The PDK used here is IHP SG13G2 with a modified .lib file: the timing, capacitance and power values were changed, while the .lef, .gds and wire RC files are unchanged. All results below are for the modified .lib, and differ from what the original PDK gives.

===== src/rtl/mem_pkg.sv =====
// Shared encodings for the memory access sequencer: ops, address sources,
// fault codes, FSM states and the strobe bundle.
package mem_pkg;

  localparam logic [2:0] OP_FETCH = 3'b000;
  localparam logic [2:0] OP_LDB   = 3'b001;
  localparam logic [2:0] OP_LDW   = 3'b010;
  localparam logic [2:0] OP_STB   = 3'b011;
  localparam logic [2:0] OP_STW   = 3'b100;

  localparam logic [1:0] SRC_PC   = 2'b00;
  localparam logic [1:0] SRC_R6   = 2'b01;
  localparam logic [1:0] SRC_ALU  = 2'b10;
  localparam logic [1:0] SRC_RSVD = 2'b11;

  localparam logic [1:0] FC_NONE      = 2'b00;
  localparam logic [1:0] FC_UNALIGNED = 2'b01;
  localparam logic [1:0] FC_RSVD_OP   = 2'b10;
  localparam logic [1:0] FC_RSVD_SRC  = 2'b11;

  typedef enum logic [1:0] {
    ST_IDLE,
    ST_ACCESS,
    ST_DONE,
    ST_FAULT
  } state_t;

  typedef struct packed {
    logic mem_rd;
    logic mem_wr;
    logic ctrl;
    logic mdr_l;
    logic mdr_h;
    logic ir_wr;
  } strobe_t;

  localparam strobe_t STROBE_IDLE = '0;

endpackage


===== src/rtl/mem_op_decode.sv =====
// Combinational decode of a memory request into its strobe set, plus
// legality classification (reserved op > reserved src > unaligned).
module mem_op_decode
  import mem_pkg::*;
(
  input  logic [2:0] op,
  input  logic [1:0] src,
  input  logic       addr_lsb,
  output strobe_t    strb,
  output logic       legal,
  output logic [1:0] fcode
);

  logic word_access;

  always_comb begin
    strb        = STROBE_IDLE;
    legal       = 1'b1;
    fcode       = FC_NONE;
    word_access = 1'b0;
    case (op)
      OP_FETCH: begin
        strb.mem_rd = 1'b1;
        strb.ir_wr  = 1'b1;
        word_access = 1'b1;
      end
      OP_LDB: begin
        strb.mem_rd = 1'b1;
        strb.mdr_l  = 1'b1;
      end
      OP_LDW: begin
        strb.mem_rd = 1'b1;
        strb.mdr_l  = 1'b1;
        strb.mdr_h  = 1'b1;
        word_access = 1'b1;
      end
      OP_STB: begin
        strb.mem_wr = 1'b1;
      end
      OP_STW: begin
        strb.mem_wr = 1'b1;
        strb.ctrl   = 1'b1;
        word_access = 1'b1;
      end
      default: ;
    endcase

    // Byte accesses may use odd addresses; memory picks the high byte itself.
    if (op > OP_STW) begin
      legal = 1'b0;
      fcode = FC_RSVD_OP;
    end else if (src == SRC_RSVD) begin
      legal = 1'b0;
      fcode = FC_RSVD_SRC;
    end else if (word_access && addr_lsb) begin
      legal = 1'b0;
      fcode = FC_UNALIGNED;
    end
  end

endmodule


===== src/rtl/mem_access_seq.sv =====
// Memory access sequencer: accepts one request at a time, holds registered
// strobes for ACCESS_CYCLES cycles, then reports done or fault.
module mem_access_seq
  import mem_pkg::*;
#(
  parameter int unsigned ACCESS_CYCLES = 1
) (
  input  logic        clock,
  input  logic        reset,
  input  logic        req_valid,
  output logic        req_ready,
  input  logic [2:0]  req_op,
  input  logic [1:0]  req_src,
  input  logic [15:0] req_addr,
  output logic        memRd,
  output logic        memWr,
  output logic        ctrl,
  output logic        mdr_l,
  output logic        mdr_h,
  output logic        ir_wr,
  output logic [1:0]  I,
  output logic        done,
  output logic        fault,
  output logic [1:0]  fault_code
);

  localparam logic [3:0] CNT_LOAD = 4'(ACCESS_CYCLES);

  state_t     state;
  logic [3:0] cnt;
  strobe_t    strb;
  strobe_t    dec_strb;
  logic       dec_legal;
  logic [1:0] dec_fcode;
  logic       addr_hi_unused;

  // Only the LSB matters here; the datapath routes the full address.
  assign addr_hi_unused = ^req_addr[15:1];

  mem_op_decode u_decode (
    .op       (req_op),
    .src      (req_src),
    .addr_lsb (req_addr[0]),
    .strb     (dec_strb),
    .legal    (dec_legal),
    .fcode    (dec_fcode)
  );

  assign req_ready = (state == ST_IDLE);

  always_ff @(posedge clock) begin
    if (reset) begin
      state      <= ST_IDLE;
      cnt        <= '0;
      strb       <= STROBE_IDLE;
      I          <= SRC_PC;
      done       <= 1'b0;
      fault      <= 1'b0;
      fault_code <= FC_NONE;
    end else begin
      done  <= 1'b0;
      fault <= 1'b0;
      case (state)
        ST_IDLE: begin
          if (req_valid) begin
            if (dec_legal) begin
              state <= ST_ACCESS;
              strb  <= dec_strb;
              I     <= req_src;
              cnt   <= CNT_LOAD;
            end else begin
              state      <= ST_FAULT;
              fault      <= 1'b1;
              fault_code <= dec_fcode;
            end
          end
        end
        ST_ACCESS: begin
          if (cnt == 4'd1) begin
            state <= ST_DONE;
            strb  <= STROBE_IDLE;
            cnt   <= '0;
            done  <= 1'b1;
          end else begin
            cnt <= cnt - 4'd1;
          end
        end
        ST_DONE:  state <= ST_IDLE;
        ST_FAULT: state <= ST_IDLE;
        default:  state <= ST_IDLE;
      endcase
    end
  end

  assign memRd = strb.mem_rd;
  assign memWr = strb.mem_wr;
  assign ctrl  = strb.ctrl;
  assign mdr_l = strb.mdr_l;
  assign mdr_h = strb.mdr_h;
  assign ir_wr = strb.ir_wr;

endmodule


===== config.mk =====
export PLATFORM = ihp-sg13g2
export DESIGN_NAME = mem_access_seq
export DESIGN_NICKNAME = d
export VERILOG_FILES = /design/src/rtl/mem_pkg.sv /design/src/rtl/mem_op_decode.sv /design/src/rtl/mem_access_seq.sv
export SDC_FILE = /design/constraint.sdc
export NUM_CORES = 1
export LEC_CHECK = 0
export CORE_AREA = 20 20 83 86
export CTS_CLUSTER_DIAMETER = 80
export DETAILED_ROUTE_END_ITERATION = 6
export DIE_AREA = 0 0 103 106
export DONT_BUFFER_PORTS = 1
export GPL_TIMING_DRIVEN = 0
export LIB_FILES = /design/modified/sg13g2_stdcell_typ_1p20V_25C.lib
export PLACE_DENSITY_LB_ADDON = 0.2
export SKIP_CTS_REPAIR_TIMING = 1
export SYNTH_ARGS = -nofsm -noshare
export SYNTH_HDL_FRONTEND = slang
export SYNTH_HIERARCHICAL = 1
export SYNTH_SLANG_ARGS = --single-unit

===== constraint.sdc =====
create_clock -name clock -period 3.2 [get_ports clock]
set_input_delay 0.32 -clock clock [delete_from_list [all_inputs] [get_ports clock]]
set_output_delay 0.32 -clock clock [all_outputs]
set_load 0.05 [all_outputs]

===== ihp-sg13g2_excerpts/config.mk =====
# From ihp-sg13g2/config.mk (excerpt)
# The design's config.mk overrides what is set with ?=.
export DONT_USE_CELLS += \
sg13g2_lgcp_1 \
sg13g2_sighold \
sg13g2_slgcp_1 \
sg13g2_dfrbp_2
export CORE_MARGIN ?= 17.5
export PLACE_DENSITY ?= 0.65
export MIN_ROUTING_LAYER    ?= Metal2
export MAX_ROUTING_LAYER    ?= Metal5

===== ihp-sg13g2_excerpts/tech.lef =====
# From ihp-sg13g2/lef/sg13g2_tech.lef (excerpt)
LAYER Metal2
  TYPE ROUTING ;
  DIRECTION VERTICAL ;
  PITCH 0.48 ;
  WIDTH 0.20 ;
END Metal2
LAYER Metal3
  TYPE ROUTING ;
  DIRECTION HORIZONTAL ;
  PITCH 0.42 ;
  WIDTH 0.20 ;
END Metal3
LAYER Metal4
  TYPE ROUTING ;
  DIRECTION VERTICAL ;
  PITCH 0.48 ;
  WIDTH 0.20 ;
END Metal4
LAYER Metal5
  TYPE ROUTING ;
  DIRECTION HORIZONTAL ;
  PITCH 0.42 ;
  WIDTH 0.20 ;
END Metal5
# From ihp-sg13g2/lef/sg13g2_stdcell.lef (excerpt)
SITE CoreSite
  CLASS CORE ;
  SIZE 0.48 BY 3.78 ;
END CoreSite

===== ihp-sg13g2_excerpts/setRC.tcl =====
# From ihp-sg13g2/setRC.tcl (excerpt)
# kohm/um and pF/um, for estimates until the routed wires are extracted.
set_layer_rc -layer Metal2 -resistance 2.53519E-03 -capacitance 1.69121E-04
set_layer_rc -layer Metal3 -resistance 1.54329E-03 -capacitance 1.82832E-04
set_layer_rc -layer Metal4 -resistance 6.31424E-04 -capacitance 1.66454E-04
set_layer_rc -layer Metal5 -resistance 6.84051E-04 -capacitance 8.57431E-05
set_wire_rc -signal -resistance 2.07259E-03 -capacitance 1.73072E-04
set_wire_rc -clock -resistance 2.48603E-03 -capacitance 1.44812E-04

===== ihp-sg13g2_excerpts/modified/cells.lib =====
/* modified .lib (not the original values) */
/* An excerpt, not the whole library; the values are the modified ones that the flow read. It holds,
   for a selection of cell families, the type with the most total area after synthesis of the first
   run. Some cells of the worst setup path after layout of the first run are included. Delay tables
   are given for some arcs of that path, cut to the rows and columns near its slews and loads.
   Further tables are examples, with their first few index points only. Other cells, attributes and
   tables are omitted. */
/* /design/modified/sg13g2_stdcell_typ_1p20V_25C.lib (modified) */
library (sg13g2_stdcell_typ_1p20V_25C) {
  delay_model : table_lookup;
  capacitive_load_unit (1,pf);
  leakage_power_unit : "1pW";
  time_unit : "1ns";
  voltage_unit : "1V";
  input_threshold_pct_fall : 50;
  input_threshold_pct_rise : 50;
  nom_voltage : 1.2;
  output_threshold_pct_fall : 50;
  output_threshold_pct_rise : 50;
  slew_lower_threshold_pct_fall : 20;
  slew_lower_threshold_pct_rise : 20;
  slew_upper_threshold_pct_fall : 80;
  slew_upper_threshold_pct_rise : 80;
  power_lut_template (POWER_7x7ds1) {
    variable_1 : input_transition_time;
    variable_2 : total_output_net_capacitance;
  }
  lu_table_template (TIMING_DELAY_7x7ds1) {
    variable_1 : input_net_transition;
    variable_2 : total_output_net_capacitance;
  }
  power_lut_template (passive_POWER_7x1ds1) {
    variable_1 : input_transition_time;
  }
  cell (sg13g2_a21oi_1) {
    area : 9.072;
    cell_leakage_power : 164.847;
    pin (Y) {
      direction : "output";
      function : "!((A1*A2)+B1)";
      timing () {
        related_pin : "A1";
        timing_sense : negative_unate;
        timing_type : combinational;
        cell_rise (TIMING_DELAY_7x7ds1) {
          index_1 ("0.0186, 0.0966");
          index_2 ("0.001, 0.0234");
          values ( \
            "0.0759945, 0.289499", \
            "0.117689, 0.342082" \
          );
        }
      }
      internal_power () {
        related_pin : "B1";
        rise_power (POWER_7x7ds1) {
          index_1 ("0.0186, 0.0966");
          index_2 ("0.001, 0.0234, 0.039");
          values ( \
            "0.00275597, 0.00330585, 0.00325512", \
            "0.00268293, 0.00300001, 0.00305904" \
          );
        }
      }
    }
    pin (A1) {
      direction : "input";
      capacitance : 0.00355643;
    }
    pin (A2) {
      direction : "input";
      capacitance : 0.0035984;
    }
    pin (B1) {
      direction : "input";
      capacitance : 0.00339638;
    }
  }
  cell (sg13g2_and2_1) {
    area : 9.072;
    cell_leakage_power : 148.619;
    pin (X) {
      direction : "output";
      function : "(A*B)";
    }
    pin (A) {
      direction : "input";
      capacitance : 0.00381384;
    }
    pin (B) {
      direction : "input";
      capacitance : 0.00380418;
    }
  }
  cell (sg13g2_and3_1) {
    area : 12.7008;
    pin (X) {
      direction : "output";
      function : "(A*B*C)";
      timing () {
        related_pin : "C";
        timing_sense : positive_unate;
        timing_type : combinational;
        cell_rise (TIMING_DELAY_7x7ds1) {
          index_1 ("0.3294, 0.6408, 1.263");
          index_2 ("0.001, 0.0234, 0.039");
          values ( \
            "0.256427, 0.368262, 0.429784", \
            "0.319953, 0.440519, 0.502625", \
            "0.401504, 0.5421, 0.605901" \
          );
        }
      }
    }
    pin (A) {
      direction : "input";
      capacitance : 0.00380358;
    }
    pin (B) {
      direction : "input";
      capacitance : 0.00377161;
    }
    pin (C) {
      direction : "input";
      capacitance : 0.00378372;
    }
  }
  cell (sg13g2_buf_2) {
    area : 9.072;
    cell_leakage_power : 263.24;
    pin (X) {
      direction : "output";
      function : "A";
      timing () {
        related_pin : "A";
        timing_sense : positive_unate;
        timing_type : combinational;
        cell_rise (TIMING_DELAY_7x7ds1) {
          index_1 ("0.0186, 0.0966");
          index_2 ("0.001, 0.0468, 0.078");
          values ( \
            "0.0678426, 0.152704, 0.20566", \
            "0.113145, 0.199315, 0.252212" \
          );
        }
      }
    }
    pin (A) {
      direction : "input";
      capacitance : 0.00356219;
    }
  }
  cell (sg13g2_dfrbpq_1) {
    area : 48.9888;
    cell_leakage_power : 576.883;
    pin (Q) {
      direction : "output";
      function : "IQ";
      timing () {
        related_pin : "CLK";
        timing_sense : non_unate;
        timing_type : rising_edge;
        cell_fall (TIMING_DELAY_7x7ds1) {
          index_1 ("0.0186, 0.0966");
          index_2 ("0.001, 0.0234, 0.039");
          values ( \
            "0.145028, 0.196571, 0.229107", \
            "0.18038, 0.232042, 0.264707" \
          );
        }
      }
    }
    pin (CLK) {
      direction : "input";
      capacitance : 0.00276968;
      internal_power () {
        rise_power (passive_POWER_7x1ds1) {
          index_1 ("0.0186, 0.0966, 0.174");
          values ( \
            "0.0109363, 0.0105539, 0.01058" \
          );
        }
      }
    }
    pin (D) {
      direction : "input";
      capacitance : 0.00141962;
    }
    pin (RESET_B) {
      direction : "input";
      capacitance : 0.00508666;
    }
    ff (IQ,IQN) {
      clear : "RESET_B'";
      clocked_on : "CLK";
      next_state : "D";
    }
  }
  cell (sg13g2_inv_1) {
    area : 5.4432;
    cell_leakage_power : 45.3623;
    pin (Y) {
      direction : "output";
      function : "!(A)";
      timing () {
        related_pin : "A";
        timing_sense : negative_unate;
        timing_type : combinational;
        cell_rise (TIMING_DELAY_7x7ds1) {
          index_1 ("0.0186, 0.0966, 0.174");
          index_2 ("0.001, 0.0234");
          values ( \
            "0.0271454, 0.112064", \
            "0.0525801, 0.16814", \
            "0.0652863, 0.21256" \
          );
        }
      }
    }
    pin (A) {
      direction : "input";
      capacitance : 0.00367034;
    }
  }
  cell (sg13g2_mux2_1) {
    area : 18.144;
    cell_leakage_power : 201.998;
    pin (X) {
      direction : "output";
      function : "(!S*A0)+(S*A1)";
      timing () {
        related_pin : "A0";
        timing_sense : positive_unate;
        timing_type : combinational;
        cell_rise (TIMING_DELAY_7x7ds1) {
          index_1 ("0.0186, 0.0966");
          index_2 ("0.001, 0.0234, 0.039");
          values ( \
            "0.0878716, 0.166418, 0.21579", \
            "0.127371, 0.206288, 0.255768" \
          );
        }
      }
    }
    pin (A0) {
      direction : "input";
      capacitance : 0.00280836;
    }
    pin (A1) {
      direction : "input";
      capacitance : 0.00291346;
    }
    pin (S) {
      direction : "input";
      capacitance : 0.00510081;
    }
  }
  cell (sg13g2_nand2_1) {
    area : 7.2576;
    cell_leakage_power : 75.5584;
    pin (Y) {
      direction : "output";
      function : "!(A*B)";
      timing () {
        related_pin : "B";
        timing_sense : negative_unate;
        timing_type : combinational;
        cell_fall (TIMING_DELAY_7x7ds1) {
          index_1 ("0.0966, 0.174, 0.3294");
          index_2 ("0.001, 0.0234");
          values ( \
            "0.0698424, 0.19312", \
            "0.0865463, 0.22974", \
            "0.10803, 0.289676" \
          );
        }
      }
      internal_power () {
        related_pin : "B";
        rise_power (POWER_7x7ds1) {
          index_1 ("0.0186, 0.0966");
          index_2 ("0.001, 0.0234");
          values ( \
            "0.00239769, 0.00257904", \
            "0.00221017, 0.00241171" \
          );
        }
      }
    }
    pin (A) {
      direction : "input";
      capacitance : 0.00314566;
    }
    pin (B) {
      direction : "input";
      capacitance : 0.00324615;
    }
  }
  cell (sg13g2_nor2_1) {
    area : 7.2576;
    cell_leakage_power : 61.3634;
    pin (Y) {
      direction : "output";
      function : "!(A+B)";
      timing () {
        related_pin : "A";
        timing_sense : negative_unate;
        timing_type : combinational;
        cell_rise (TIMING_DELAY_7x7ds1) {
          index_1 ("0.0186, 0.0966, 0.174");
          index_2 ("0.0648, 0.108, 0.18");
          values ( \
            "0.47662, 0.764533, 1.2442", \
            "0.513769, 0.802045, 1.2819", \
            "0.546715, 0.835261, 1.31561" \
          );
        }
      }
    }
    pin (A) {
      direction : "input";
      capacitance : 0.0040137;
    }
    pin (B) {
      direction : "input";
      capacitance : 0.00385316;
    }
  }
  cell (sg13g2_o21ai_1) {
    area : 9.072;
    cell_leakage_power : 122.841;
    pin (Y) {
      direction : "output";
      function : "!((A1+A2)*B1)";
      timing () {
        related_pin : "A1";
        timing_sense : negative_unate;
        timing_type : combinational;
        cell_rise (TIMING_DELAY_7x7ds1) {
          index_1 ("0.0186, 0.0966");
          index_2 ("0.001, 0.0234");
          values ( \
            "0.104273, 0.348858", \
            "0.148743, 0.39941" \
          );
        }
      }
    }
    pin (A1) {
      direction : "input";
      capacitance : 0.00482132;
    }
    pin (A2) {
      direction : "input";
      capacitance : 0.00477706;
    }
    pin (B1) {
      direction : "input";
      capacitance : 0.00458977;
    }
  }
  cell (sg13g2_or2_2) {
    area : 10.8864;
    cell_leakage_power : 161.394;
    pin (X) {
      direction : "output";
      function : "(A+B)";
      timing () {
        related_pin : "A";
        timing_sense : positive_unate;
        timing_type : combinational;
        cell_rise (TIMING_DELAY_7x7ds1) {
          index_1 ("0.0186, 0.0966, 0.174");
          index_2 ("0.001, 0.0468");
          values ( \
            "0.0665774, 0.138187", \
            "0.108122, 0.1805", \
            "0.136502, 0.211023" \
          );
        }
      }
    }
    pin (A) {
      direction : "input";
      capacitance : 0.00297187;
    }
    pin (B) {
      direction : "input";
      capacitance : 0.00276319;
    }
  }
  cell (sg13g2_tiehi) {
    area : 7.2576;
    cell_leakage_power : 65.6147;
    pin (L_HI) {
      direction : "output";
      function : "1";
    }
  }
  cell (sg13g2_xnor2_1) {
    area : 14.5152;
    cell_leakage_power : 218.139;
    pin (Y) {
      direction : "output";
      function : "!(A^B)";
      timing () {
        related_pin : "A";
        timing_sense : non_unate;
        timing_type : combinational;
        cell_rise (TIMING_DELAY_7x7ds1) {
          index_1 ("0.0186, 0.0966, 0.174");
          index_2 ("0.001, 0.0234, 0.039");
          values ( \
            "0.0810502, 0.277758, 0.411757", \
            "0.122087, 0.325689, 0.46023", \
            "0.14758, 0.367087, 0.50279" \
          );
        }
      }
    }
    pin (A) {
      direction : "input";
      capacitance : 0.00708346;
    }
    pin (B) {
      direction : "input";
      capacitance : 0.00641127;
    }
  }
}

The following results are with the modified .lib, not the original.
# ---- Yosys cells after proc, flatten, opt, wreduce, memory -nomap -nowiden
# Index checks and enable logic that the tools add are counted.
dict set report word_totals {
  regBits 18
  elab_cells 73
  inputBits 24
}
dict set report op_classes {
  bitwise 4
  eq_ne 12
  addsub 1
  muxes 27
  order_cmp 1
  n_reduce_logical 16
}
# cell n
set ops {}
lappend ops {{6-bit 2-to-1 mux} 3}
lappend ops {{1-bit 2-to-1 mux} 13}
lappend ops {{4-bit 2-to-1 mux} 3}
lappend ops {{6-bit case mux with 2 select lines} 1}
lappend ops {{2-bit 2-to-1 mux} 5}
lappend ops {{3-bit AND reduction} 3}
lappend ops {{3-bit OR reduction} 3}
lappend ops {{4-bit case mux with 2 select lines} 1}
lappend ops {{2-bit OR reduction} 4}
lappend ops {{2-bit equality test, second input constant} 3}
lappend ops {{3-bit by 2-bit equality test with 1-bit output, second input constant} 2}
lappend ops {{2-bit case mux with 3 select lines} 1}
lappend ops {{4-bit by 1-bit equality test with 1-bit output, second input constant} 1}
lappend ops {{2-bit inequality test, second input constant} 2}
lappend ops {{1-bit inverter} 4}
lappend ops {{4-bit AND reduction} 1}
lappend ops {{4-bit by 1-bit subtractor with 4-bit output, second input constant} 1}
lappend ops {{3-bit by 1-bit equality test with 1-bit output, second input constant} 1}
lappend ops {{3-bit equality test, second input constant} 1}
lappend ops {{3-bit > comparator, second input constant} 1}
lappend ops {{3-bit zero test} 1}
lappend ops {{2-bit by 1-bit equality test with 1-bit output, second input constant} 1}
lappend ops {{2-bit zero test} 1}
lappend ops {{2-bit by 1-bit inequality test with 1-bit output, second input constant} 1}
lappend ops {{3 further kinds} 3}

# ---- Longest topological paths before layout
# Gate-level depths: netlist of the first run.
dict set report logic_depth {
  depth_word 10
  ltp_mapped 7
  mapped_depth_nobuf 6
}

# ---- Modules after synthesis
# Netlist of the first run, hierarchy kept.
# module instances area_per_inst_um2 cells_each
set modules_own_cells {}
lappend modules_own_cells {mem_access_seq 1 1493.2 84}
lappend modules_own_cells {mem_op_decode 1 161.4 17}

# ---- Least setup slack after synthesis of the first run
# No wires, ideal clock.
dict set report synth_timing {
  path_kind {input to register}
  start {input req_op[1]}
  end {register cnt[3]}
  path_stages 7
  setup_slack_ns 1.630
  n_path_buf 1
  arrival_time_ns 1.439
  setup_time_ns 0.131
  required_time_ns 3.069
  cell_sequence {o21ai_1 and3_1 a21oi_1 or2_1 buf_2 o21ai_1 a21oi_1}
}
dict set report synth_between {
  elab_chain_len 9
  elab_cells_between_ends 12
  classes_between {1 x order compare; 3 x eq/ne; 4 x mux; 4 x reduce/logical}
}
# item line_no
set synth_lines {}
lappend synth_lines {{from (decl)} mem_access_seq.sv:12} ;# input logic [2:0] req_op,
lappend synth_lines {{3-bit by 2-bit equality test with 1-bit output, or another cell as far along} mem_op_decode.sv:21} ;# case (op)
lappend synth_lines {{3-bit OR reduction (no source line)} -}
lappend synth_lines {{1-bit 2-to-1 mux} mem_op_decode.sv:21}
lappend synth_lines {{1-bit logical AND} mem_op_decode.sv:55} ;# end else if (word_access && addr_lsb) begin
lappend synth_lines {{1-bit 2-to-1 mux} mem_op_decode.sv:55}
lappend synth_lines {{1-bit 2-to-1 mux} mem_op_decode.sv:52} ;# end else if (src == SRC_RSVD) begin
lappend synth_lines {{1-bit 2-to-1 mux (*)} mem_op_decode.sv:49} ;# if (op > OP_STW) begin
lappend synth_lines {{net dec_legal} mem_access_seq.sv:33} ;# logic dec_legal;
lappend synth_lines {{2-bit by 1-bit inequality test with 1-bit output (no source line) (*)} -}
lappend synth_lines {{3-bit AND reduction (no source line) (*)} -}
lappend synth_lines {{to (signal assigned)} mem_access_seq.sv:85} ;# cnt <= cnt - 4'd1;
lappend synth_lines {{to (decl)} mem_access_seq.sv:30} ;# logic [3:0] cnt;
# Mark *: on every way through the listed nets, which the timed path passes. The rest lies on a longest branch.
# A chain may end at the register's enable or synchronous reset.

# ---- Worst setup path in the final report of the first run
dict set report layout_timing {
  start {register state[1]}
  end {register strb, in the netlist memWr}
}
dict set report layout_between {
  elab_chain_len 3
  elab_cells_between_ends 8
  classes_between {4 x eq/ne; 1 x mux; 3 x reduce/logical}
}
# item line_no
set layout_lines {}
lappend layout_lines {{from (decl)} mem_access_seq.sv:29} ;# state_t state;
lappend layout_lines {{from (signal assigned)} mem_access_seq.sv:53} ;# state <= ST_IDLE;
lappend layout_lines {{from (signal assigned)} mem_access_seq.sv:67} ;# state <= ST_ACCESS;
lappend layout_lines {{from (signal assigned)} mem_access_seq.sv:72} ;# state <= ST_FAULT;
lappend layout_lines {{2-bit zero test (*)} -}
lappend layout_lines {{net req_ready} mem_access_seq.sv:11} ;# output logic req_ready,
lappend layout_lines {{2-bit by 1-bit inequality test with 1-bit output (no source line), or another cell as far along} -}
lappend layout_lines {{4-bit AND reduction (no source line)} -}
lappend layout_lines {{to (signal assigned)} mem_access_seq.sv:68} ;# strb <= dec_strb;
lappend layout_lines {{to (decl)} mem_access_seq.sv:31} ;# strobe_t strb;
# Marks and branches as above.

# ---- Use of the excerpt's cells after synthesis of the first run
# cell n total_area_um2
set synth_cell_usage {}
lappend synth_cell_usage {dfrbpq_1 18 881.8}
lappend synth_cell_usage {a21oi_1 14 127.0}
lappend synth_cell_usage {nand2_1 12 87.1}
lappend synth_cell_usage {nor2_1 12 87.1}
lappend synth_cell_usage {o21ai_1 9 81.6}
lappend synth_cell_usage {mux2_1 4 72.6}
lappend synth_cell_usage {xnor2_1 2 29.0}
lappend synth_cell_usage {and2_1 3 27.2}
lappend synth_cell_usage {and3_1 2 25.4}
lappend synth_cell_usage {buf_2 2 18.1}
lappend synth_cell_usage {inv_1 3 16.3}
lappend synth_cell_usage {or2_2 1 10.9}
lappend synth_cell_usage {tiehi 1 7.3}
lappend synth_cell_usage {{types not in the excerpt (11)} 18 183.2}
lappend synth_cell_usage {{all cells} 101 1654.7}

# ---- Worst setup path after layout of the first run, arc by arc
# Loads are pin plus wire capacitance. Wire resistance can move a delay away from a plain table lookup.
dict set report layout_launch {
  path_kind {register to register}
  launch_clk_at_ns 0.2570
}
# cell arc edge_in_out input_wire_delay_ns input_transition_ns fanout load_cap_pF arc_delay_ns t_out_ns
set layout_path_arcs {}
lappend layout_path_arcs {dfrbpq_1 {CLK to Q} {rise to fall} 0.0000 0.0795 5 0.0217 0.2202 0.4772}
lappend layout_path_arcs {nor2_1 {A to Y} {fall to rise} 0.0001 0.0696 4 0.0695 0.5315 1.0088}
lappend layout_path_arcs {and3_1 {C to X} {rise to rise} 0.0004 0.6668 1 0.0046 0.3430 1.3522}
lappend layout_path_arcs {buf_2 {A to X} {rise to rise} 0.0000 0.0692 3 0.0135 0.1206 1.4728}
lappend layout_path_arcs {buf_1 {A to X} {rise to rise} 0.0002 0.0479 8 0.0342 0.1913 1.6643}
lappend layout_path_arcs {nand2_1 {B to Y} {rise to fall} 0.0005 0.1755 1 0.0080 0.1313 1.7961}
lappend layout_path_arcs {a21oi_1 {A1 to Y} {fall to rise} 0.0001 0.0846 1 0.0029 0.1298 1.9260}
dict set report layout_path_end {
  arrival_time_ns 1.9260
  required_time_ns 3.3190
  setup_slack_ns 1.3930
}

The following results are with the modified .lib, not the original.
==> metrics.txt, run 1 <==
Largest stage delay, worst path 0.53 ns; Pwr Density 258.7 nW/um^2; n_diodes 0; CP delay by family, top simple AND/OR/NAND/NOR gates; Hold Path Stages 2; Area Overhead vs Synth 12.83%; Req. time, crit path 3.32 ns; Die ar. 10920 sq um; Metal4 Track Usage GR 0; sequential fraction of the synthesis area 0.5329; Finished Core Util 0.4947; worst-margin pin slew 0.6668 ns; final critical-path share of the clock period 0.5647; Cell Chain, Critical Path nor2_1 > and3_1 > buf_2 > buf_1 > nand2_1 > a21oi_1; first-pass GRT wire length 4.464 mm; Reg area 881.8 sq um; f_max 553.4 MHz; Starting Density 0.4385; vias per cell 5.364; worst path bufs/invs 2; max_slew headroom 0.7341; Core Rows 16; DRC Markers 0; worst-path fanout max 8; Slew Viols, Final 0; IO buf count 0; fillers 231; reg2reg setup slack 1.39 ns; Setup CP Type reg2reg; Final setup viols 0; RSZ-0062 raised after global routing false; clock slew seen by the registers of the worst setup and hold paths 0.08 ns; run status complete, no violations; hold_sp req_src[0]; vias in the first global route 740; Core Area 3774 sq um; Logic pwr share 0.129; Post-Syn Instances 101; most frequent cell after synthesis dfrbpq_1; reg2reg path depth 6; accumulated negative setup slack 0 ns; crit path from state[1]$_SDFFE_PP0P_; final net count 153; Sw Ratio 0.2267; Tot GR Track Use 0.03969; Avg Inst Size Synth 16.38 sq um; Mapped Area 1655 sq um; Crit. End Element flip-flop; vias 692; Hold Crit Class in2reg; Metal2 WL 1.476 mm; Sw Pwr 0.0001095 W; WP data arrival 1.93 ns; wire per inst 21.50 um; multi-input logic area 716.7 sq um; wire length on Metal3 1.278 mm; Well Taps 0; initial DRC count 18; most instantiated cells after synthesis dfrbpq_1, a21oi_1, nand2_1, nor2_1, o21ai_1; clock power share 0.176; Reg-to-Reg Start state[1]$_SDFFE_PP0P_; DP HPWL 2.191 mm; Final GP Congestion 0.4865; Post-DRT Antenna Nets 0; ranking of synthesized cells by area dfrbpq_1, a21oi_1, nand2_1; CP max-delay cell nor2_1; Metal3 Track Usage GR 0.06452; clk_skew 0.01473 ns; Critical Path Source Type flip-flop; CTS H-Tree Depth 2; initial antenna violation count 0; largest net degree at the start of global routing 9; largest area contributor in the netlist dfrbpq_1; Reg power frac 0.694; # IOs 37; layer with the highest usage Metal2; Metal4 WL post-DR 19 um; hold path endpoint I[0]$_SDFFE_PP0P_; Final Critical Period 1.807 ns; clk sinks 18; grt ovf 0; flop and latch count out of synthesis 18; Die Height 106 um; Bufs on Longest Clock Path 2; reg2reg end memWr$_SDFFE_PP0P_; LEAKAGE 140.2 nW; Fin. Hold Viols 0; Synth cell types 24; internal power 0.0003735 W; insertion delay to the later sink of the worst-skew pair 0.26 ns; Metal2 Use GR 0.09931; Max Cap Viol 0; Synthesis Warnings 4; ys flop type dfrbpq_1; Yosys top cell area share 0.5329; maximum VDD drop 0.001101 V; TritonRoute pass-1 iters 4; root buffer selected by CTS buf_2; pins over their fanout limit 0; share of layout cells above drive strength 1 0.08527; cts bufs inserted 5; Detailed Route WL 2.774 mm; CTS tree built; Die Wd 103 um
[sequential cells by signal (all words and copies together), names as in the netlist, 2 cells and up]
register	cells
state	2
I	2
fault_code	2
cnt	4
[power groups by stage]
stage / clock network [W] / registers, W / logic [W]
floorplan: 0 / 0.000339 / 0.0000524
global placement: 0 / 0.000342 / 0.0000598
detailed placement: 0 / 0.000342 / 0.0000621
CTS: 0.0000904 / 0.000335 / 0.0000623
global route: 0.0000984 / 0.000336 / 0.0000698
finish: 0.0000852 / 0.000335 / 0.0000626
[metal layers]
layer,part of all wire,up-vias
Metal3,0.46,5
Metal5,0,-
Metal2,0.53,296
Metal4,0.0068,0
Metal1,-,391
[cells by family (layout without fill, tap and decap cells)]
| family | count (synthesis) | after routing | synth area share |
|---|---|---|---|
| simple gates | 43 | 43 | 0.2237 |
| compound gates | 26 | 26 | 0.1480 |
| flops | 18 | 18 | 0.5329 |
| buf+inv | 7 | 18 | 0.02961 |
| mux | 4 | 4 | 0.04386 |
| xor+xnor | 2 | 2 | 0.01754 |
| other cells | 1 | 18 | 0.004386 |
[layout make-up]
class / count / share of cell area
buffer: 4 / 0.01749
timing repair buffer: 4 / 0.01555
clock buffer: 7 / 0.03207
tie: 18 / 0.06997
inverter: 3 / 0.008746
multi-input combinational: 75 / 0.3839
sequential: 18 / 0.4723
[cell usage in the layout, fill, tap and decap left out, drive strengths merged]
master,instances
mux2,4
tiehi,18
buf,15
nor4,1
a21oi,15
xnor2,2
nor3,2
and2,3
nor2b,3
nand2,12
and3,2
nor2,12
o21ai,9
nand3,1
dfrbpq,18
or2,2
a22oi,2
nand2b,5
inv,3
[worst max-delay path by stage]
stage	to	slack, ns	cells after the start
2_1_floorplan	cnt[3]$_SDFFE_PP0P_	1.63	7
3_3_place_gp	cnt[3]$_SDFFE_PP0P_	1.50	7
3_5_place_dp	cnt[3]$_SDFFE_PP0P_	1.29	8
4_1_cts	memWr$_SDFFE_PP0P_	1.37	6
5_1_grt	memWr$_SDFFE_PP0P_	1.23	6
6_report	memWr$_SDFFE_PP0P_	1.39	6
[stage by stage]
step            power, W  instances  setup slack, ns  hold WS [ns]  cell area, sq um
2_1_floorplan  0.0003917        118            1.630        0.2869              1778
3_3_place_gp   0.0004014        118            1.501        0.3054              1778
3_5_place_dp   0.0004041        122            1.292        0.3142              1807
4_1_cts        0.0004880        129            1.369        0.1804              1867
5_1_grt        0.0005042        129            1.234        0.1652              1867
6_report       0.0004831        129            1.393        0.1995              1867
Note: power is estimated with default switching activity, not from simulation.
==> run 2, diff against run 1 <==
==> constraint.sdc (replaced) <==
create_clock -name clock -period 1.5 [get_ports clock]
set_input_delay 0.15 -clock clock [delete_from_list [all_inputs] [get_ports clock]]
set_output_delay 0.15 -clock clock [all_outputs]
set_load 0.05 [all_outputs]
The following results are with the modified .lib, not the original.
==> metrics.txt, run 2 (same netlist as run 1, synthesis figures left out) <==
Starting Density 0.4385 (unchanged); largest net degree at the start of global routing 9 (unchanged); first-pass GRT wire length 4.464 mm (unchanged); wire length on Metal3 1.286 mm (was 1.278 mm); cts bufs inserted 5 (unchanged); reg2reg path depth 6 (unchanged); Slew Viols, Final 0 (unchanged); clk_skew 0.01594 ns (was 0.01473 ns); DP HPWL 2.191 mm (unchanged); clk sinks 18 (unchanged); Critical Path Source Type input port (was flip-flop); TritonRoute pass-1 iters 4 (unchanged); pre-CTS setup slack -0.2961 ns (was 1.292 ns); n_diodes 0 (unchanged); Core Area 3774 sq um (unchanged); Area Overhead vs Synth 16.89% (was 12.83%); Reg power frac 0.688 (was 0.694); hold_sp req_src[1] (was req_src[0]); Bufs on Longest Clock Path 2 (unchanged); Hold Crit Class in2reg (unchanged); Die Height 106 um (unchanged); worst-path fanout max 8 (unchanged); Max Cap Viol 0 (unchanged); clock power share 0.174 (was 0.176); CTS tree built (unchanged); fillers 226 (was 231); wire per inst 21.92 um (was 21.50 um); pins over their fanout limit 0 (unchanged); Final Critical Period 1.411 ns; Finished Core Util 0.5125 (was 0.4947); vias in the first global route 740 (unchanged); reg2reg end mdr_l$_SDFFE_PP0P_ (was memWr$_SDFFE_PP0P_); reg2reg setup slack 0.14 ns (was 1.39 ns); final critical-path share of the clock period 0.9406; Crit. End Element flip-flop (unchanged); share of layout cells above drive strength 1 0.1527 (was 0.08527); DRC Markers 0 (unchanged); Sw Ratio 0.2286 (was 0.2267); WP data arrival 1.54 ns (was 1.93 ns); insertion delay to the later sink of the worst-skew pair 0.26 ns (about the same); maximum VDD drop 0.002855 V (was 0.001101 V); max FFs per register 4 (unchanged); Core Rows 16 (unchanged); most frequent cells in the layout tiehi, dfrbpq_1, a21oi_1 (was dfrbpq_1, tiehi, a21oi_1); Fin. Hold Viols 0 (unchanged); Hold Path Stages 2 (unchanged); Pwr Total 0.001043 W (was 0.0004831 W); Reg-to-Reg Start state[1]$_SDFFE_PP0P_ (unchanged); Die Wd 103 um (unchanged); max_slew headroom 0.8480 (was 0.7341); Final setup viols 0 (unchanged); most common cell after layout, fill and taps aside tiehi; Metal4 WL post-DR 34 um (was 19 um); Final GP Congestion 0.4865 (unchanged); Tot GR Track Use 0.03969 (unchanged); Pwr Density 539.3 nW/um^2 (was 258.7 nW/um^2); vias 710 (was 692); Die ar. 10920 sq um (unchanged); Sw Pwr 0.0002384 W (was 0.0001095 W); Post-DRT Antenna Nets 0 (unchanged); multi-input logic area 738.5 sq um (was 716.7 sq um); Detailed Route WL 2.871 mm (was 2.774 mm); final net count 155 (was 153); f_max 708.7 MHz; Setup CP Type in2reg (was reg2reg); run status complete, no violations (unchanged); Req. time, crit path 1.63 ns (was 3.32 ns); hold path endpoint I[1]$_SDFFE_PP0P_ (was I[0]$_SDFFE_PP0P_); largest reg by FF count cnt (unchanged); IO buf count 0 (unchanged); grt ovf 0 (unchanged); root buffer selected by CTS buf_2 (unchanged); vias per cell 5.420 (was 5.364); Well Taps 0 (unchanged); LEAKAGE 137.3 nW (was 140.2 nW); clock slew seen by the registers of the worst setup and hold paths 0.08 ns (about the same); Logic pwr share 0.137 (was 0.129); # IOs 37 (unchanged); worst-margin pin slew 0.3812 ns (was 0.6668 ns); initial DRC count 33 (was 18); internal power 0.0008045 W (was 0.0003735 W); Reg area 885.4 sq um (was 881.8 sq um); initial antenna violation count 0 (unchanged); Metal2 WL 1.550 mm (was 1.476 mm); CTS H-Tree Depth 2 (unchanged); final setup margin 0.08904 ns (was 1.393 ns)
==> run 2: area by class of cell <==
cell class                 instances  share of cell area
clock buffer                       7             0.03096
timing repair buffer               6             0.03659
multi-input combinational         75              0.3818
sequential                        18              0.4578
tie                               18             0.06754
buffer                             4             0.01689
inverter                           3            0.008443
==> run 2: per-stage QoR <==
stage | cells | setup TNS (ns) | hold WS (ns) | area (sq um)
after floorplan | 118 | 0 | 0.2869 | 1778
after global placement | 118 | -0.9666 | 0.2975 | 1778
after detailed placement | 122 | -2.589 | 0.3045 | 1807
after CTS | 129 | -2.279 | 0.01041 | 1867
after global routing | 131 | -0.01897 | 0.03157 | 1934
final | 131 | 0 | 0.04267 | 1934
==> run 2: how the worst max path moves through the flow <==
stage / startpoint / endpoint / depth (start not counted)
4_1_cts: state[1]$_SDFFE_PP0P_ / memWr$_SDFFE_PP0P_ / 6
6_report: req_op[1] / memWr$_SDFFE_PP0P_ / 8
3_5_place_dp: state[0]$_SDFFE_PP0P_ / memWr$_SDFFE_PP0P_ / 6
2_1_floorplan: state[0]$_SDFFE_PP0P_ / I[0]$_SDFFE_PP0P_ / 5
5_1_grt: req_op[1] / memWr$_SDFFE_PP0P_ / 8
3_3_place_gp: state[0]$_SDFFE_PP0P_ / I[1]$_SDFFE_PP0P_ / 5
==> run 2: routing by layer <==
metal	vias to the layer above	GRT usage	share of wire
Metal1	395	-	-
Metal2	304	0.09931	0.54
Metal3	11	0.06452	0.45
Metal4	0	0	0.012
Metal5	-	0	0
==> run 2: power by group through the flow <==
stage	sequential [W]	clock [W]	combinational (W)
floorplan	0.000724	0	0.000112
global placement	0.000729	0	0.000127
detailed placement	0.000730	0	0.000132
CTS	0.000715	0.000193	0.000133
global route	0.000719	0.000210	0.000158
finish	0.000718	0.000182	0.000143
==> run 2: critical path: stages <==
cell     delay, ns
o21ai_1       0.19
and3_1        0.27
a21oi_1       0.14
or2_1         0.12
buf_2         0.11
buf_2         0.16
o21ai_1       0.23
a21oi_2       0.16
==> run 3, diff against run 2 <==
--- a/config.mk
+++ b/config.mk
@@ -5,10 +5,11 @@
 export SDC_FILE = /design/constraint.sdc
 export NUM_CORES = 1
 export LEC_CHECK = 0
-export CORE_AREA = 20 20 83 86
+export ABC_AREA = 1
+export CORE_MARGIN = 20
+export CORE_UTILIZATION = 41
 export CTS_CLUSTER_DIAMETER = 80
 export DETAILED_ROUTE_END_ITERATION = 6
-export DIE_AREA = 0 0 103 106
 export DONT_BUFFER_PORTS = 1
 export GPL_TIMING_DRIVEN = 0
 export LIB_FILES = /design/modified/sg13g2_stdcell_typ_1p20V_25C.lib
==> constraint.sdc (replaced) <==
create_clock -name clock -period 1.25 [get_ports clock]
set_input_delay 0.125 -clock clock [delete_from_list [all_inputs] [get_ports clock]]
set_output_delay 0.125 -clock clock [all_outputs]
set_load 0.05 [all_outputs]
The following results are with the modified .lib, not the original.
==> metrics.txt, run 3 <==
Final GP Congestion 0.5004 (was 0.4865); clk sinks 18 (unchanged); Mapped Area 1758 sq um (was 1655 sq um); TritonRoute pass-1 iters 4 (unchanged); post-synthesis xor/xnor area fraction 0.008256 (was 0.01754); root buffer selected by CTS buf_2 (unchanged); Area Overhead vs Synth 21.88% (was 16.89%); simple-gate share of the synthesized area 0.3571 (was 0.2237); most frequent cell after synthesis nand2_1 (was dfrbpq_1); WP data arrival 1.45 ns (was 1.54 ns); maximum VDD drop 0.003496 V (was 0.002855 V); share of layout cells above drive strength 1 0.2683 (was 0.1527); pins over their fanout limit 0 (unchanged); post-route design area 2143 sq um (was 1934 sq um); n_diodes 0 (unchanged); Slew Viols, Final 0 (unchanged); worst-path fanout max 6 (was 8); placed cell area 1889 sq um (was 1807 sq um); hold path endpoint cnt[3]$_SDFFE_PP0P_ (was I[1]$_SDFFE_PP0P_); reg2reg path depth 8 (was 6); Core Area 3948 sq um (was 3774 sq um); vias 792 (was 710); cts bufs inserted 5 (unchanged); Critical Path Source Type flip-flop (was input port); hold_ws 0.01869 ns (was 0.04267 ns); Post-Syn Instances 131 (was 101); Die Height 105.5 um (was 106 um); Final setup viols 10 (was 0); Metal4 WL post-DR 54 um (was 34 um); ys flop type dfrbpq_1 (unchanged); Well Taps 0 (unchanged); ranking of synthesized cells by area dfrbpq_1, nand2_1, nand3_1 (was dfrbpq_1, a21oi_1, nand2_1); Max Used Layer Metal4 (unchanged); Crit. End Element flip-flop (unchanged); Yosys top cell area share 0.5015 (was 0.5329); grt ovf 0 (unchanged); Bufs on Longest Clock Path 2 (unchanged); first-pass GRT wire length 4.579 mm (was 4.464 mm); largest reg by FF count cnt (unchanged); Setup CP Type reg2reg (was in2reg); RSZ-0062 raised after global routing true; Synth cell types 18 (was 24); Starting Density 0.4453 (was 0.4385); Tot GR Track Use 0.03957 (was 0.03969); flop and latch count out of synthesis 18 (unchanged); pre-CTS setup slack -0.1870 ns (was -0.2961 ns); Avg Inst Size Synth 13.42 sq um (was 16.38 sq um); initial antenna violation count 0 (unchanged); most instantiated cells after synthesis nand2_1, dfrbpq_1, inv_1 (was dfrbpq_1, a21oi_1, nand2_1, nor2_1, o21ai_1); f_max 768.7 MHz; max FFs per register 4 (unchanged); Fin. Hold Viols 0 (unchanged); most frequent cells in the layout nand2_1, nand2_2, tiehi (was tiehi, dfrbpq_1, a21oi_1); worst-margin pin slew 0.4021 ns (was 0.3812 ns); Die Wd 105.5 um (was 103 um); DP HPWL 2.200 mm (was 2.191 mm); Core Rows 16 (unchanged); vias per cell 4.829 (was 5.420); DRC Markers 0 (unchanged); Final Critical Period 1.301 ns; insertion delay to the later sink of the worst-skew pair 0.26 ns (about the same); Hold Path Stages 3 (was 2); CTS tree built (unchanged); largest family of logic cells by synthesized area simple AND/OR/NAND/NOR gates (unchanged); wire length on Metal3 1.352 mm (was 1.286 mm); Max Cap Viol 0 (unchanged); vias in the first global route 791 (was 740); LEAKAGE 133.7 nW (was 137.3 nW); max_slew headroom 0.8396 (was 0.8480); violated checks negative setup slack; initial DRC count 52 (was 33); largest net degree at the start of global routing 10 (was 9); final critical-path share of the clock period 1.041; sequential fraction of the synthesis area 0.5015 (was 0.5329); most common cell after layout, fill and taps aside nand2_1 (was tiehi); Req. time, crit path 1.40 ns (was 1.63 ns); crit path from state[1]$_SDFFE_PP0P_ (was req_op[1]); Detailed Route WL 2.995 mm (was 2.871 mm); Die ar. 11130 sq um (was 10920 sq um); hold_sp reset (was req_src[1]); final net count 188 (was 155); Reg-to-Reg Start state[1]$_SDFFE_PP0P_ (unchanged); Post-DRT Antenna Nets 0 (unchanged); wire per inst 18.26 um (was 21.92 um); Compound-Gate Fraction of Synth Area 0.05366 (was 0.1480); IO buf count 0 (unchanged); reg2reg end mdr_l$_SDFFE_PP0P_ (unchanged); run status complete, but fails checks (was complete, no violations); clock slew seen by the registers of the worst setup and hold paths 0.07 ns (was 0.08 ns); clk_skew 0.009746 ns (was 0.01594 ns); post-synthesis mux area share 0 (was 0.04386); CTS H-Tree Depth 2 (unchanged); Hold Crit Class in2reg (unchanged); # IOs 37 (unchanged); Synthesis Warnings 4 (unchanged); reg2reg setup slack -0.05 ns (was 0.14 ns); largest area contributor in the netlist dfrbpq_1 (unchanged); Metal2 WL 1.588 mm (was 1.550 mm); Pwr Density 624.7 nW/um^2 (was 539.3 nW/um^2); final setup margin -0.05090 ns (was 0.08904 ns)
## run 3: changes by cell type after synthesis, sizes merged, moves of 2 or more
cell   delta
a21oi     -7
a22oi     -2
o21ai     -8
buf       -4
and3      -2
nand3    +11
and2      -3
or2       -2
inv      +19
nor2      -6
mux2      -4
nand2    +41
## run 3: worst max-delay path by stage
| stage | to | slack [ns] |
|---|---|---|
| 5_1_grt | mdr_l$_SDFFE_PP0P_ | -0.12 |
| 4_1_cts | mdr_h$_SDFFE_PP0P_ | -0.21 |
| 2_1_floorplan | ctrl$_SDFFE_PP0P_ | 0.001 |
| 3_5_place_dp | ir_wr$_SDFFE_PP0P_ | -0.19 |
| 3_3_place_gp | ctrl$_SDFFE_PP0P_ | -0.18 |
| 6_report | mdr_l$_SDFFE_PP0P_ | -0.05 |
## run 3: layer usage
layer	vias up	GRT usage
Metal2	324	0.09411
Metal5	-	0
Metal4	0	0
Metal1	460	-
Metal3	8	0.06740
## run 3: cell families (layout without fill, tap and decap cells)
kind of cell	Yosys count	in the layout
simple gates	79	79
compound gates	10	10
buf+inv	22	38
flops	18	18
xor+xnor	1	1
other cells	1	18
## run 3: final cells by class
| class | count | area, sq um |
|---|---|---|
| sequential | 18 | 885.4 |
| inverter | 22 | 147.0 |
| multi-input combinational | 90 | 823.7 |
| tie | 18 | 130.6 |
| fill | 237 | 1805 |
| timing repair buffer | 9 | 96.16 |
| clock buffer | 7 | 59.88 |
## run 3: power by group
part	internal, W	switching, W	total, W
registers	0.000827	0.0000497	0.000877
logic	0.0000923	0.000152	0.000244
clock network	0.0000822	0.000135	0.000217
## run 3: critical path: stages (launching register included)
cell and delay (ns):
dfrbpq_2 0.20, nor2_2 0.32, nand2_2 0.17, nor2b_2 0.14, nand2_2 0.12, nand2_2 0.08
nand2_1 0.05, nand2_1 0.06, inv_1 0.05
## run 3: through the flow
| stage | setup TNS, ns | power (W) | util | cells |
|---|---|---|---|---|
| CTS | -1.498 | 0.001296 | 0.4936 | 156 |
| global route | -1.228 | 0.001409 | 0.5427 | 164 |
| detailed placement | -1.431 | 0.001085 | 0.4784 | 149 |
| floorplan | 0 | 0.001051 | - | 148 |
| global placement | -1.345 | 0.001083 | 0.4766 | 148 |
| finish | -0.3578 | 0.001339 | 0.5427 | 164 |
